**config.mk**
```make
export PLATFORM = ihp-sg13g2
export DESIGN_NAME = btn_keycode_enc_flat
export DESIGN_NICKNAME = d
export VERILOG_FILES = /design/src/rtl/kb_pkg.sv /design/src/rtl/btn_keycode_enc_if.sv /design/src/rtl/btn_debounce.sv /design/src/rtl/btn_keycode_enc.sv /design/src/flat_wrapper.sv
export SDC_FILE = /design/constraint.sdc
export NUM_CORES = 1
export LEC_CHECK = 0
export BUFFER_PORTS_ARGS = -buffer_cell sg13g2_buf_2
export CAP_MARGIN = 0
export CELL_PAD_IN_SITES_DETAIL_PLACEMENT = 1
export CELL_PAD_IN_SITES_GLOBAL_PLACEMENT = 1
export CORE_ASPECT_RATIO = 0.8
export CORE_MARGIN = 35
export CORE_UTILIZATION = 40
export CTS_BUF_LIST = sg13g2_buf_4
export DETAILED_ROUTE_END_ITERATION = 6
export PLACE_DENSITY_LB_ADDON = 0.1
export SETUP_SLACK_MARGIN = 0.1
export SLEW_MARGIN = 20
export SYNTH_ARGS = -nofsm -noshare
export SYNTH_HDL_FRONTEND = slang
export SYNTH_SLANG_ARGS = --single-unit
```
**constraint.sdc**
```tcl
create_clock -name clk -period 2.9 [get_ports clk]
set_input_delay 0.145 -clock clk [delete_from_list [all_inputs] [get_ports clk]]
set_output_delay 0.145 -clock clk [all_outputs]
set_load 0.02 [all_outputs]
```
**src/rtl/kb_pkg.sv**
```systemverilog
// Shared definitions for the pushbutton-to-keycode encoder.
// Holds the HID keycodes the game decoder understands, the button index
// order, the keystroke sequencer states and a priority helper.
package kb_pkg;

  localparam int NBTN = 7;

  localparam logic [7:0] KC_W     = 8'h1A;
  localparam logic [7:0] KC_A     = 8'h04;
  localparam logic [7:0] KC_S     = 8'h16;
  localparam logic [7:0] KC_D     = 8'h07;
  localparam logic [7:0] KC_R     = 8'h15;
  localparam logic [7:0] KC_ENTER = 8'h28;
  localparam logic [7:0] KC_M     = 8'h10;

  typedef enum logic [2:0] {
    BTN_UP    = 3'd0,
    BTN_LEFT  = 3'd1,
    BTN_DOWN  = 3'd2,
    BTN_RIGHT = 3'd3,
    BTN_RESET = 3'd4,
    BTN_START = 3'd5,
    BTN_MENU  = 3'd6
  } btn_idx_e;

  // Indexed by btn_idx_e.
  localparam logic [7:0] KC_MAP [NBTN] = '{KC_W, KC_A, KC_S, KC_D, KC_R, KC_ENTER, KC_M};

  typedef enum logic [1:0] {
    IDLE = 2'd0,
    HOLD = 2'd1,
    GAP  = 2'd2
  } kb_state_e;

  // Index of the lowest set bit; 0 when nothing is set (callers check first).
  function automatic logic [2:0] lowest_idx(input logic [NBTN-1:0] v);
    logic [2:0] idx;
    idx = 3'd0;
    for (int i = NBTN - 1; i >= 0; i--) begin
      if (v[i]) idx = 3'(i);
    end
    return idx;
  endfunction

endpackage

```
**src/rtl/btn_keycode_enc_if.sv**
```systemverilog
// Button / keycode bundle between the board buttons, the encoder and the
// game's input decoder.
//   btn_raw    : raw active-high buttons (driven by the board side)
//   keycode    : HID keycode, 0x00 = no key
//   key_active : high while keycode is non-zero
//   pending    : presses registered but not yet sent
//   overflow   : one-cycle pulse when a press is dropped
// master = encoder, slave = board/decoder side.
interface btn_keycode_enc_if;
  logic [kb_pkg::NBTN-1:0] btn_raw;
  logic [7:0]              keycode;
  logic                    key_active;
  logic [kb_pkg::NBTN-1:0] pending;
  logic                    overflow;

  modport master (input btn_raw, output keycode, key_active, pending, overflow);
  modport slave  (output btn_raw, input keycode, key_active, pending, overflow);
endinterface

```
**src/rtl/btn_debounce.sv**
```systemverilog
// One button: 2-flop synchronizer, debounce counter and a press pulse.
//   clk, rst_n : clock, async active-low reset
//   raw        : asynchronous button input
//   press      : one-cycle pulse in the first cycle the debounced level is 1
// A new level is accepted after DEB_CYCLES consecutive synchronized samples
// that differ from the current stable level; any bounce restarts the count.
module btn_debounce #(
  parameter int DEB_CYCLES = 1000
) (
  input  logic clk,
  input  logic rst_n,
  input  logic raw,
  output logic press
);

  localparam int CW = $clog2(DEB_CYCLES + 1);
  localparam logic [CW-1:0] CNT_LAST = CW'(DEB_CYCLES - 1);

  logic          sync_p0, sync_p1;
  logic          stable;
  logic [CW-1:0] cnt;

  // synchronizer stages
  always_ff @(posedge clk or negedge rst_n) begin
    if (!rst_n) begin
      sync_p0 <= 1'b0;
      sync_p1 <= 1'b0;
    end else begin
      sync_p0 <= raw;
      sync_p1 <= sync_p0;
    end
  end

  // debounce stage
  always_ff @(posedge clk or negedge rst_n) begin
    if (!rst_n) begin
      cnt    <= '0;
      stable <= 1'b0;
      press  <= 1'b0;
    end else begin
      press <= 1'b0;
      if (sync_p1 != stable) begin
        if (cnt == CNT_LAST) begin
          cnt    <= '0;
          stable <= sync_p1;
          press  <= sync_p1;
        end else begin
          cnt <= cnt + 1'b1;
        end
      end else begin
        cnt <= '0;
      end
    end
  end

endmodule

```
**src/rtl/btn_keycode_enc.sv**
```systemverilog
// Turns seven board pushbuttons into a USB-HID style keycode stream.
// Each debounced press becomes one keystroke: the keycode for HOLD_CYCLES,
// then 0x00 for GAP_CYCLES. Presses queue in a one-deep-per-button pending
// register and are sent lowest index first.
//   clk   : system clock
//   rst_n : async active-low reset (released synchronously inside)
//   bus   : btn_raw in; keycode, key_active, pending, overflow out
module btn_keycode_enc
  import kb_pkg::*;
#(
  parameter int DEB_CYCLES  = 1000,
  parameter int HOLD_CYCLES = 4,
  parameter int GAP_CYCLES  = 4
) (
  input logic               clk,
  input logic               rst_n,
  btn_keycode_enc_if.master bus
);

  localparam int PH_MAX = (HOLD_CYCLES > GAP_CYCLES) ? HOLD_CYCLES : GAP_CYCLES;
  localparam int PH_W   = $clog2(PH_MAX + 1);
  localparam logic [PH_W-1:0] HOLD_LAST = PH_W'(HOLD_CYCLES - 1);
  localparam logic [PH_W-1:0] GAP_LAST  = PH_W'(GAP_CYCLES - 1);

  logic            rst_meta, rst_sync_n;
  logic [NBTN-1:0] press_vec;
  logic [NBTN-1:0] pending_q, grant;
  logic            overflow_q;
  kb_state_e       state, state_d;
  logic [PH_W-1:0] ph_cnt, ph_cnt_d;
  logic [7:0]      keycode_q, keycode_d;
  logic            key_active_q;
  logic [2:0]      gidx;

  // Reset asserts immediately, deasserts two clocks after rst_n rises.
  always_ff @(posedge clk or negedge rst_n) begin
    if (!rst_n) begin
      rst_meta   <= 1'b0;
      rst_sync_n <= 1'b0;
    end else begin
      rst_meta   <= 1'b1;
      rst_sync_n <= rst_meta;
    end
  end

  genvar gb;
  generate
    for (gb = 0; gb < NBTN; gb++) begin : g_deb
      btn_debounce #(.DEB_CYCLES(DEB_CYCLES)) u_deb (
        .clk   (clk),
        .rst_n (rst_sync_n),
        .raw   (bus.btn_raw[gb]),
        .press (press_vec[gb])
      );
    end
  endgenerate

  // State register plus the registered outputs.
  always_ff @(posedge clk or negedge rst_sync_n) begin
    if (!rst_sync_n) begin
      state        <= IDLE;
      ph_cnt       <= '0;
      pending_q    <= '0;
      overflow_q   <= 1'b0;
      keycode_q    <= 8'h00;
      key_active_q <= 1'b0;
    end else begin
      state        <= state_d;
      ph_cnt       <= ph_cnt_d;
      // A press landing on a bit granted this cycle re-arms it, so set wins.
      pending_q    <= (pending_q & ~grant) | press_vec;
      overflow_q   <= |(press_vec & pending_q & ~grant);
      keycode_q    <= keycode_d;
      key_active_q <= (keycode_d != 8'h00);
    end
  end

  // Next-state logic.
  always_comb begin
    state_d  = state;
    ph_cnt_d = ph_cnt;
    unique case (state)
      IDLE: begin
        if (|pending_q) begin
          state_d  = HOLD;
          ph_cnt_d = '0;
        end
      end
      HOLD: begin
        if (ph_cnt == HOLD_LAST) begin
          state_d  = GAP;
          ph_cnt_d = '0;
        end else begin
          ph_cnt_d = ph_cnt + 1'b1;
        end
      end
      GAP: begin
        if (ph_cnt == GAP_LAST) begin
          state_d  = IDLE;
          ph_cnt_d = '0;
        end else begin
          ph_cnt_d = ph_cnt + 1'b1;
        end
      end
      default: begin
        state_d  = IDLE;
        ph_cnt_d = '0;
      end
    endcase
  end

  // Output logic: grant and the keycode to register for the next cycle.
  always_comb begin
    grant     = '0;
    keycode_d = 8'h00;
    gidx      = lowest_idx(pending_q);
    unique case (state)
      IDLE: begin
        if (|pending_q) begin
          grant     = NBTN'(1) << gidx;
          keycode_d = KC_MAP[gidx];
        end
      end
      HOLD:    keycode_d = (ph_cnt == HOLD_LAST) ? 8'h00 : keycode_q;
      default: keycode_d = 8'h00;
    endcase
  end

  assign bus.keycode    = keycode_q;
  assign bus.key_active = key_active_q;
  assign bus.pending    = pending_q;
  assign bus.overflow   = overflow_q;

endmodule

```
**src/flat_wrapper.sv**
```systemverilog
// flat-port wrapper written by rule: the top's interface ports become plain ports
module btn_keycode_enc_flat import kb_pkg::*;
#(
  parameter int DEB_CYCLES  = 1000,
  parameter int HOLD_CYCLES = 4,
  parameter int GAP_CYCLES  = 4
)
  (clk, rst_n, bus_btn_raw, bus_keycode, bus_key_active, bus_pending, bus_overflow);
  btn_keycode_enc_if bus_i ();
  input logic clk;
  input logic rst_n;
  input wire logic [$bits(bus_i.btn_raw)-1:0] bus_btn_raw;
  output wire logic [$bits(bus_i.keycode)-1:0] bus_keycode;
  output wire logic [$bits(bus_i.key_active)-1:0] bus_key_active;
  output wire logic [$bits(bus_i.pending)-1:0] bus_pending;
  output wire logic [$bits(bus_i.overflow)-1:0] bus_overflow;
  assign bus_i.btn_raw = bus_btn_raw;
  assign bus_keycode = bus_i.keycode;
  assign bus_key_active = bus_i.key_active;
  assign bus_pending = bus_i.pending;
  assign bus_overflow = bus_i.overflow;
  btn_keycode_enc #(.DEB_CYCLES(DEB_CYCLES), .HOLD_CYCLES(HOLD_CYCLES), .GAP_CYCLES(GAP_CYCLES)) u_core (.clk(clk), .rst_n(rst_n), .bus(bus_i));
endmodule
```
# Word-level counts from Yosys, hierarchy flattened
# Memory sizes are Yosys's and may differ from the RTL's.
# Index checks and enable logic that the tools add are counted.
# word_totals
register_bits	122
rom_bits	64
input_bits	9
out_inout_bits	17
wordCells	142
memories	1
# mem_list
name	depth	word_bits	read_ports	rd_clocked_by_memory_dff	wr	line	rtl
(no name shown)	8	8	1	0	0	btn_keycode_enc.sv:121	keycode_d = KC_MAP[gidx];
# classes
addsub	8
n_lt_le_gt_ge	1
eq_ne	20
n_shift	1
muxes	49
bitwise	6
n_reduce_logical	13
# ops
operator	count
10-bit two-way mux	14
10-bit by 1-bit adder with 10-bit output (second input constant)	7
10-bit == test (second input constant)	7
8-bit two-way mux	4
3-bit two-way mux	9
7-bit AND	3
8-bit case mux with 2 select lines	1
1-bit two-way mux	14
7-bit two-way mux	2
2-bit AND reduction	7
7-bit OR reduction	2
8-bit nonzero test	1
1-bit inequality test	7
7-bit inverter	1
7-bit OR	1
1-bit by 3-bit left shift with 7-bit output (first input constant)	1
2-bit two-way mux	3
2-bit by 1-bit inequality test with 1-bit output (second input constant)	3
2-bit case mux with 3 select lines	1
3-bit case mux with 2 select lines	1
4-bit >= comparator (second input constant)	1
3-bit inverter with 4-bit output	1
3-bit by 1-bit adder with 3-bit output (second input constant)	1
3-bit by 2-bit == test with 1-bit output (second input constant)	1
other kinds (5)	5

# Logic depth before layout (Yosys ltp)
# Gate-level depths: netlist of run 1.
# depth
ltp_word	14
mapped_depth	6
ltp_nobuf	4

# Modules after synthesis
# From an unflattened synthesis of run 1, not the netlist that was laid out.
# unflattened
cells_unflattened	536
hier_area_um2	10147.9
# modules_own_cells
module	n_inst	cells_each	area_per_inst_um2	seq_area_each_um2
btn_debounce	7	60	1150.3	685.8
btn_keycode_enc	1	116	2095.6	1175.7

# Worst setup path after synthesis of run 1
# OpenSTA, ideal clock, no wires.
# synth_timing
path_type	register to register
startpoint	register u_core.pending_q[3] (netlist: u_core.bus.pending[3])
endpoint	register u_core.key_active_q (netlist: u_core.bus.key_active)
setup_time_ns	0.133
arrival_time_ns	0.848
required_ns	2.767
path_slack_ns	1.919
stages_incl_launch_ff	6
n_path_buf	1
synth_period_minus_slack_ns	0.981
cell_sequence	dfrbpq_1 > buf_16 > nor4_2 > a21oi_1 > a221oi_1 > nand4_1
# synth_between
elab_chain_cells	11
word_cells_on_any_way	12
cone_classes	8 x mux; 1 x bitwise; 2 x reduce/logical; 1 x memory
# synth_rtl
element	line	rtl
from (decl)	btn_keycode_enc.sv:27	logic [NBTN-1:0] pending_q, grant;
from (signal assigned)	btn_keycode_enc.sv:71	pending_q <= (pending_q & ~grant) | press_vec;
3-bit two-way mux (4 in series)	kb_pkg.sv:40	if (v[i]) idx = 3'(i);
3-bit inverter with 4-bit output (implied by the code)	btn_keycode_enc.sv:121	
memory 8 x 8 bit	-	
8-bit two-way mux (implied by the code) (2 in series)	btn_keycode_enc.sv:121	
8-bit two-way mux *	btn_keycode_enc.sv:119	if (|pending_q) begin
8-bit case mux with 2 select lines *	btn_keycode_enc.sv:117	unique case (state)
8-bit nonzero test *	btn_keycode_enc.sv:74	key_active_q <= (keycode_d != 8'h00);
to (signal assigned)	btn_keycode_enc.sv:74	
to (decl)	btn_keycode_enc.sv:32	logic key_active_q;
# Every way passes the cells marked *; elsewhere a longest branch is shown, timed or not. The select of a mux whose other input is x is not followed.
# A chain may end at the register's enable or synchronous reset.

==> results of run 1 <==
report_power, final:
part / switching (mW) / internal (mW)
combinational: 0.0407 / 0.0294
clock: 0.437 / 0.620
sequential: 0.0185 / 2.30
stage by stage:
stage               power [mW]  util [%]  hold slack [ns]
floorplan                 2.40         -            0.177
global placement          2.41      41.7            0.185
detailed placement        2.41      41.7            0.185
CTS                       3.48      45.3            0.195
global route              3.58      45.3            0.192
finish                    3.45      45.3            0.192
synth_stat cells:
master	count	area, um^2
dfrbpq_1	122	5980
nor2_1	79	573
xor2_1	46	668
nand2_1	27	196
xnor2_1	26	377
nand3_1	24	218
nand4_1	23	250
and2_1	16	145
o21ai_1	16	145
buf_2	15	136
and4_1	12	174
inv_1	12	65.3
nor3_1	7	63.5
a21o_1	6	76.2
a21oi_1	6	54.4
nand2b_1	6	54.4
nor2b_1	6	54.4
and3_1	5	63.5
buf_4	5	72.6
nand2b_2	5	72.6
nor4_2	4	87.1
a22oi_1	3	32.5
buf_16	3	136
mux2_1	3	54.4
or2_1	3	27.2
a221oi_1	2	29.0
buf_1	2	14.5
nand2_2	2	21.8
nand3b_1	2	25.4
nor4_1	2	21.8
or4_1	2	29.0
buf_8	1	23.6
nor3_2	1	16.3
or3_1	1	12.7
tiehi	1	7.26
how the worst max path moves through the flow:
stage,start,endpoint,slack (ns),cells past startpoint
2_1_floorplan,u_core.rst_sync_n$_DFF_PN0_,u_core.bus.key_active$_DFF_PN0_,0.50,0
3_3_place_gp,u_core.rst_sync_n$_DFF_PN0_,u_core.g_deb[4].u_deb.cnt[0]$_DFF_PN0_,1.81,3
3_5_place_dp,u_core.rst_sync_n$_DFF_PN0_,u_core.g_deb[4].u_deb.cnt[2]$_DFF_PN0_,1.78,3
4_1_cts,u_core.rst_sync_n$_DFF_PN0_,u_core.g_deb[4].u_deb.cnt[2]$_DFF_PN0_,1.77,3
5_1_grt,u_core.rst_sync_n$_DFF_PN0_,u_core.g_deb[3].u_deb.cnt[8]$_DFF_PN0_,1.69,3
6_report,u_core.rst_sync_n$_DFF_PN0_,u_core.g_deb[4].u_deb.cnt[2]$_DFF_PN0_,1.81,3
flip-flops by register name, indices dropped and copies added, names as in the netlist:
name / flops
u_core.state: 2
u_core.ph_cnt: 3
u_core.g_deb.u_deb.press: 7
u_core.g_deb.u_deb.sync_p0: 7
u_core.rst_meta: 1
u_core.g_deb.u_deb.sync_p1: 7
u_core.g_deb.u_deb.stable: 7
u_core.g_deb.u_deb.cnt: 70
u_core.bus.overflow: 1
u_core.bus.keycode: 8
u_core.bus.key_active: 1
u_core.rst_sync_n: 1
u_core.bus.pending: 7
layout make-up:
type                    count  share of cell area [%]
tie cells                   1                  0.0668
multi-input cells         335                    32.6
clock buffers              49                    6.55
flip-flops and latches    122                    55.0
repair buffers             56                    4.83
inverters                  12                   0.601
clock inverters             6                   0.301
cell families after synthesis:
group,Yosys count,share of synthesized area [%]
simple gates,227,21.1
xor+xnor,72,10.5
flops,122,59.9
compound gates,33,3.38
mux,3,0.546
other cells,1,0.0728
buf+inv,38,4.49
metal layers:
layer,global-route usage [%],vias up
Metal1,-,1920
Metal2,8.92,1603
Metal3,6.80,12
Metal4,0,0
Metal5,0,-
worst max-delay path, delay by kind of cell (launching register included):
| family | cells | cell delay [ns] |
|---|---|---|
| buf+inv | 3 | 0.66 |
| flops | 1 | 0.26 |
==> out/results.tsv, run 1 <==
metric	value	unit
gp_congestion	0.523	
post-cts-setup-buffers	0	
fin_skew	0.00925	ns
wl_metal3	7.13	mm
min_from	u_core.rst_meta$_DFF_PN0_	
syn_avg_cell_area	20.1	um^2
hold_path_end	u_core.rst_sync_n$_DFF_PN0_	
grt_first_pass_wirelength	24.4	mm
period_share	37.6	%
cp.required	3.09	ns
placedCellCount	518	
maxSlewViolCount	0	
r2r-end	u_core.g_deb[4].u_deb.cnt[2]$_DFF_PN0_	
io_pins	26	
timing.rr.start	u_core.rst_sync_n$_DFF_PN0_	
critPathKind	flop to async pin	
avgViaCountPerCell	6.08	
layout_common_cells	122 x dfrbpq_1, 79 x nor2_1, 49 x buf_4	
netlist_area	9980	um^2
nNetsFinal	586	
routedLengthmetal2	7.55	mm
post_dp_cell_area	9990	um^2
portBuffers	25	
ctsHoldBuffers	8	
slowest_stage	dfrbpq_1	
fill_cells	1546	
die_w	247	um
yosysWarnings	1	
overflow	0	
outcome	complete, but fails checks	
routed_wl	14.8	mm
rsz0062_at_grt	false	
worstPathMaxFanout	8	
cp-end-kind	async pin	
track_usage	3.88	%
initial_core_util	41.6	%
taps	0	
synth_fp_nets	505	
place_ws	1.78	ns
p_leak	826	nW
peakVddDrop	5740	uV
seq_area_frac_synth	59.9	%
dieArea	52100	um^2
antenna_found_initial	0	
final_antenna_net_count	0	
grt_max_degree	17	
p_per_area	318	nW/um^2
grt_pass1_vias	3961	
vias	3535	
placementRows	36	
holdPathStages	0	
die_height	211	um
hold_class	flop to flop	
synth-seq-cells	122	
worstRegToRegCells	3	
cts_tree	built	
dp_hpwl	10.6	mm
cp_cell_sequence	buf_1, buf_1, buf_1	
areaGrowthSynthToFinish	8.88	%
hold_violations	0	
setup_viol	0	
reg2reg_slack	1.81	ns
relSlewSlack	89.9	%
tightest_slew	0.253	ns
cts_buffers	49	
layout_commonest_cell	dfrbpq_1	
layout.area.seq	5980	um^2
multiInputGateArea	3540	um^2
layout.cells.non_filler	581	
worst_ep_arrival_time	1.28	ns
setup_ws	1.81	ns
timing.final.crit_period	1.09	ns
clkTransAtPathRegs	0.03	ns
fin_tns_setup	0	ns
drv_fanout	1	
maxCapViolCount	0	
fp.coreArea	24000	um^2
dr.pass1.iters	4	
diodes	0	
drive_gt1_share	14.8	%
cpPeakStageDelay	0.26	ns
crit_path_start_kind	flop	
clock-sinks	122	
wl_metal4	95	um
drt_iter0_markers	127	
final_area	10900	um^2
failed_checks	fanout limit	
timing.fmax	917	MHz
wl_per_cell	25.4	um
cts_root_buf	buf_4	
drc_errors	0	
clock_latency	0.37	ns
top_layer	Metal4	
syn_inst	496	
cp_common_cell	buf_1	
cts-resized-gates	0	
ys_types	35	
cts_htree_levels	5	
cts_buffer_depth	3	
Note: power is estimated with default switching activity, not from simulation.
==> inputs of run 2 (changes only) <==
Clock period 2.9 ns to 1.1 ns, I/O delays scaled along.
==> run 2 against run 1 <==
Compared with the run above:
- the run still ends with fanout limit unresolved
- clock skew down 0.00082 ns
- design area is 2.8% higher
- first-iteration DRC count down 5.5%
- power rose to 2.6 times the previous value
- global-route usage increased by 0.073 points
- critical path depth rose by 1
- count of clock-buffer cells in the layout is the same
- critical endpoint is now u_core.g_deb[4].u_deb.stable$_DFFE_PN0P_
- sequential cell count did not move
==> out/results.tsv, run 2 (synthesis results as in run 1) <==
metric	value	unit	change
dr.pass1.iters	4		unchanged
p_leak	811	nW	-1.8%
avgViaCountPerCell	6.05		-0.50%
die_height	211	um	unchanged
peakVddDrop	7750	uV	+35%
multiInputGateArea	3560	um^2	+0.51%
fill_cells	1520		-1.7%
post_dp_cell_area	10100	um^2	+0.73%
taps	0		unchanged
diodes	0		unchanged
layout_commonest_cell	dfrbpq_1		
die_w	247	um	unchanged
grt_first_pass_wirelength	25.0	mm	+2.2%
clock_latency	0.37	ns	about the same
dieArea	52100	um^2	unchanged
cts_buffer_depth	3		unchanged
portBuffers	25		unchanged
drt_iter0_markers	120		-5.5%
setup_viol	0		unchanged
drive_gt1_share	18.4	%	+3.6 points
grt_pass1_vias	4080		+3.0%
nNetsFinal	618		+5.5%
vias	3717		+5.1%
timing.final.crit_period	0.972	ns	-0.118 ns
critPathKind	flop to flop		
final_area	11200	um^2	+2.8%
track_usage	3.96	%	+0.073 points
placementRows	36		unchanged
gp_congestion	0.525		+0.36%
fin_util	46.6	%	+1.3 points
worst_ep_arrival_time	1.23	ns	-0.05 ns
cts_buffers	49		unchanged
layout_common_cells	114 x dfrbpq_1, 79 x nor2_1, 50 x buf_4		
cts_htree_levels	5		unchanged
wl_per_cell	25.2	um	-0.88%
hold_violations	0		unchanged
cts_root_buf	buf_4		
tightest_slew	0.231	ns	-0.0221 ns
outcome	complete, but fails checks		
cp.required	1.36	ns	-1.73 ns
cts_tree	built		
largest_reg_flops	70		unchanged
p_per_area	818	nW/um^2	+160%
clkTransAtPathRegs	0.04	ns	about the same
maxSlewViolCount	0		unchanged
relSlewSlack	90.8	%	+0.88 points
crit_path_start_kind	flop		
overflow	0		unchanged
p_total	9.14	mW	+160%
areaGrowthSynthToFinish	11.9	%	
clock-sinks	122		unchanged
cp-end-kind	flop		
rsz0062_at_grt	true		
worstPathMaxFanout	4		-4
period_share	88.4	%	+51 points
fin_skew	0.00843	ns	-0.000821 ns
io_pins	26		unchanged
initial_core_util	41.6	%	unchanged
layout.area.seq	5990	um^2	+0.24%
failed_checks	fanout limit		
timing.fmax	1030	MHz	+12%
antenna_found_initial	0		unchanged
final_antenna_net_count	0		unchanged
maxCapViolCount	0		unchanged
fin_tns_setup	0	ns	unchanged
grt_max_degree	17		unchanged
fp.coreArea	24000	um^2	unchanged
hold_class	input port to flop		
top_register	u_core.g_deb.u_deb.cnt		
routed_wl	15.5	mm	+4.8%
drv_fanout	1		unchanged
dp_hpwl	10.8	mm	+2.7%
drc_errors	0		unchanged
[run 2: area by class of cell]
| class | count | area share [%] |
|---|---|---|
| Clock buffer | 49 | 6.37 |
| Clock inverter | 7 | 0.341 |
| Inverter | 12 | 0.585 |
| Multi-Input combinational cell | 335 | 31.9 |
| Sequential cell | 122 | 53.6 |
| Tie cell | 1 | 0.0650 |
| Timing Repair Buffer | 88 | 7.10 |
[run 2: metal layers]
metal | track usage [%] | wire, um | vias to the layer above
Metal1 | - | - | 1995
Metal3 | 7.08 | 7340 | 6
Metal4 | 0 | 14 | 0
Metal2 | 8.90 | 8120 | 1716
Metal5 | 0 | 0 | -
[run 2: repair_timing]
action / in CTS / in global routing
gates cloned: 0 / 0
hold endpoints to repair: 9 / 0
gates resized for setup: 0 / 18
setup endpoints to repair: 1 / 54
setup buffers: 1 / 23
pin swaps: 1 / 19
hold buffers: 8 / 0
[run 2: worst paths after layout]
kind	start	end	slack (ns)	cells after the start
worst max-delay path	u_core.g_deb[4].u_deb.cnt[7]$_DFF_PN0_	u_core.g_deb[4].u_deb.stable$_DFFE_PN0P_	0.13	4
worst min register to register	u_core.rst_meta$_DFF_PN0_	u_core.rst_sync_n$_DFF_PN0_	0.20	0
worst max register to register	u_core.g_deb[4].u_deb.cnt[7]$_DFF_PN0_	u_core.g_deb[4].u_deb.stable$_DFFE_PN0P_	0.13	4
worst min-delay path	bus_btn_raw[6]	u_core.g_deb[6].u_deb.sync_p0$_DFF_PN0_	0.14	2
min in group asynchronous	rst_n	u_core.rst_sync_n$_DFF_PN0_	0.22	2
max in group asynchronous	u_core.rst_sync_n$_DFF_PN0_	u_core.g_deb[2].u_deb.cnt[6]$_DFF_PN0_	0.31	2
[run 2: through the flow]
step                      hold slack, ns  instances  worst slack (ns)
after CTS                          0.114        591             0.102
after detailed placement           0.147        526            0.0821
after global routing              0.0912        614            0.0447
after global placement             0.147        526            0.0618
after floorplan                   0.0872        496            -0.320
final                              0.142        614             0.128
[run 2: worst max-delay path, stage by stage (launching register included)]
cell and delay, ns:
dfrbpq_1 0.21, nand4_1 0.18, nor4_2 0.19, buf_2 0.12, mux2_1 0.15
[run 2: power by group]
group          internal (mW)  switching, mW
logic                 0.0842          0.110
clock network           1.64           1.18
registers               6.08         0.0505
total                   7.80           1.34
==> inputs of run 3 (changes only) <==
Settings changed: CORE_UTILIZATION 40 to 30.
==> run 3 against run 2 <==
Compared with the run above:
- the run still ends with fanout limit unresolved
- clock power about the same
- clock skew increased by 0.0018 ns
- non-clock buffer count decreased by 9
- design area decreased by 0.23%
- critical path depth unchanged
- via count decreased by 1.2%
- cell count decreased by 1.6%
- count of clock-buffer cells in the layout unchanged
- register-to-register slack about the same
==> out/results.tsv, run 3 (synthesis results as in run 1) <==
metric	value	unit	change
outcome	complete, but fails checks		
failed_checks	fanout limit		
grt_first_pass_wirelength	26.1	mm	+4.5%
p_sw_share	14.8	%	+0.21 points
holdPathStages	2		unchanged
io_pins	26		unchanged
nNetsFinal	609		-1.5%
fill_cells	2209		+45%
cp-end-kind	flop		
grt_max_degree	17		unchanged
critPathKind	flop to flop		
placementRows	42		+17%
portBuffers	25		unchanged
track_usage	3.41	%	-0.54 points
clkPwrFrac	31.0	%	+0.2 points
drc_errors	0		unchanged
timing.fmax	1030	MHz	-0.32%
multiInputGateArea	3560	um^2	about the same
hold_violations	0		unchanged
overflow	0		unchanged
routed_wl	15.8	mm	+2.3%
tightest_slew	0.223	ns	-0.00778 ns
vias	3672		-1.2%
drv_fanout	1		unchanged
dieArea	63800	um^2	+23%
period_share	88.7	%	+0.28 points
worstRegToRegCells	4		unchanged
drt_iter0_markers	118		-1.7%
fin_tns_setup	0	ns	unchanged
p_per_area	823	nW/um^2	+0.54%
layout.area.seq	5990	um^2	about the same
initial_core_util	30.9	%	-11 points
areaGrowthSynthToFinish	11.7	%	
cts_root_buf	buf_4		
cts_buffer_depth	3		unchanged
peakVddDrop	6270	uV	-19%
drive_gt1_share	21.0	%	+2.6 points
grt_pass1_vias	4171		+2.2%
dp_hpwl	11.3	mm	+4.5%
hold_class	input port to flop		
diodes	0		unchanged
die_height	233	um	+10%
layout_common_cells	112 x dfrbpq_1, 79 x nor2_1, 51 x buf_4		
cts_buffers	49		unchanged
maxSlewViolCount	0		unchanged
gp_congestion	0.490		-6.7%
hold_ws	0.134	ns	-0.00772 ns
taps	0		unchanged
largest_reg_flops	70		unchanged
final_antenna_net_count	0		unchanged
wl_per_cell	26.2	um	+4.0%
relSlewSlack	91.1	%	+0.31 points
clkTransAtPathRegs	0.04	ns	about the same
clock_latency	0.38	ns	about the same
p_leak	1330	nW	+65%
clock-sinks	122		unchanged
worstPathMaxFanout	6		+2
fin_skew	0.0102	ns	+0.00181 ns
die_w	274	um	+11%
top_register	u_core.g_deb.u_deb.cnt		
rsz0062_at_grt	true		
p_sw	1.36	mW	+1.8%
cts_htree_levels	5		unchanged
setup_viol	0		unchanged
worst_ep_arrival_time	1.22	ns	about the same
crit_path_start_kind	flop		
maxCapViolCount	0		unchanged
avgViaCountPerCell	6.08		+0.42%
fp.coreArea	32300	um^2	+35%
p_seq_share	66.9	%	-0.2 points
p_int	7.80	mW	about the same
comb_power_share	2.2	%	about the same
layout_commonest_cell	dfrbpq_1		
timing.final.crit_period	0.975	ns	+0.00313 ns
antenna_found_initial	0		unchanged
cts_tree	built		
dr.pass1.iters	4		unchanged
cp.required	1.34	ns	-0.02 ns
-- run 3: changes by cell type in the layout (fill, tap and decap cells not counted), sizes merged --
| cell | change |
|---|---|
| buf | -9 |
| inv | -1 |
-- run 3: layout make-up --
cell class              instances  share of cell area [%]
clock buffers                  49                    6.38
tie cells                       1                  0.0651
multi-input cells             335                    32.0
inverters                      12                   0.586
clock inverters                 6                   0.293
repair buffers                 79                    6.89
flip-flops and latches        122                    53.8
-- run 3: power groups by stage --
stage / clock network, mW / registers [mW] / logic, mW
after global placement: 0 / 6.19 / 0.185
after detailed placement: 0 / 6.19 / 0.187
after global routing: 3.17 / 6.13 / 0.228
after CTS: 2.93 / 6.12 / 0.206
after floorplan: 0 / 6.22 / 0.0798
final: 2.84 / 6.13 / 0.200
-- run 3: critical path, stage by stage (launching register included) --
cell and delay, ns:
dfrbpq_1 0.23, nand3b_1 0.15, and2_2 0.15, a221oi_1 0.15
nand4_1 0.15
-- run 3: stage by stage --
stage	instances	utilization, %	total power, mW	instance area (um^2)	setup slack [ns]
after floorplan	496	-	6.30	9980	-0.320
after detailed placement	530	31.3	6.38	10100	0.103
final	604	34.5	9.17	11100	0.125
after global routing	604	34.5	9.53	11100	0.0664
after CTS	594	34.1	9.26	11000	0.102
after global placement	530	31.3	6.37	10100	0.116
-- run 3: worst paths after layout --
path                                                                 to  slack, ns                                     from
worst max-delay path                    u_core.bus.key_active$_DFF_PN0_       0.12             u_core.ph_cnt[0]$_DFFE_PN0P_
worst max register to register          u_core.bus.key_active$_DFF_PN0_       0.12             u_core.ph_cnt[0]$_DFFE_PN0P_
worst min register to register  u_core.g_deb[3].u_deb.sync_p1$_DFF_PN0_       0.19  u_core.g_deb[3].u_deb.sync_p0$_DFF_PN0_
min in group asynchronous                   u_core.rst_sync_n$_DFF_PN0_       0.21                                    rst_n
max in group asynchronous        u_core.g_deb[4].u_deb.cnt[5]$_DFF_PN0_       0.33              u_core.rst_sync_n$_DFF_PN0_
worst min-delay path            u_core.g_deb[4].u_deb.sync_p0$_DFF_PN0_       0.13                           bus_btn_raw[4]
-- run 3: repair_timing --
action | in CTS | in global routing
hold endpoints to repair | 9 | 0
resized for setup | 4 | 21
setup endpoints to repair | 6 | 48
gates cloned | 0 | 0
setup buffers | 1 | 10
pin swaps | 2 | 13
hold buffers | 8 | 0
-- run 3: layer usage --
| layer | track usage (%) | wire length (um) | up-vias | share of wire, % |
|---|---|---|---|---|
| Metal5 | 0 | 0 | - | 0 |
| Metal4 | 0 | 33 | 0 | 0.21 |
| Metal3 | 6.07 | 7630 | 14 | 48 |
| Metal2 | 7.74 | 8170 | 1679 | 52 |
| Metal1 | - | - | 1979 | - |
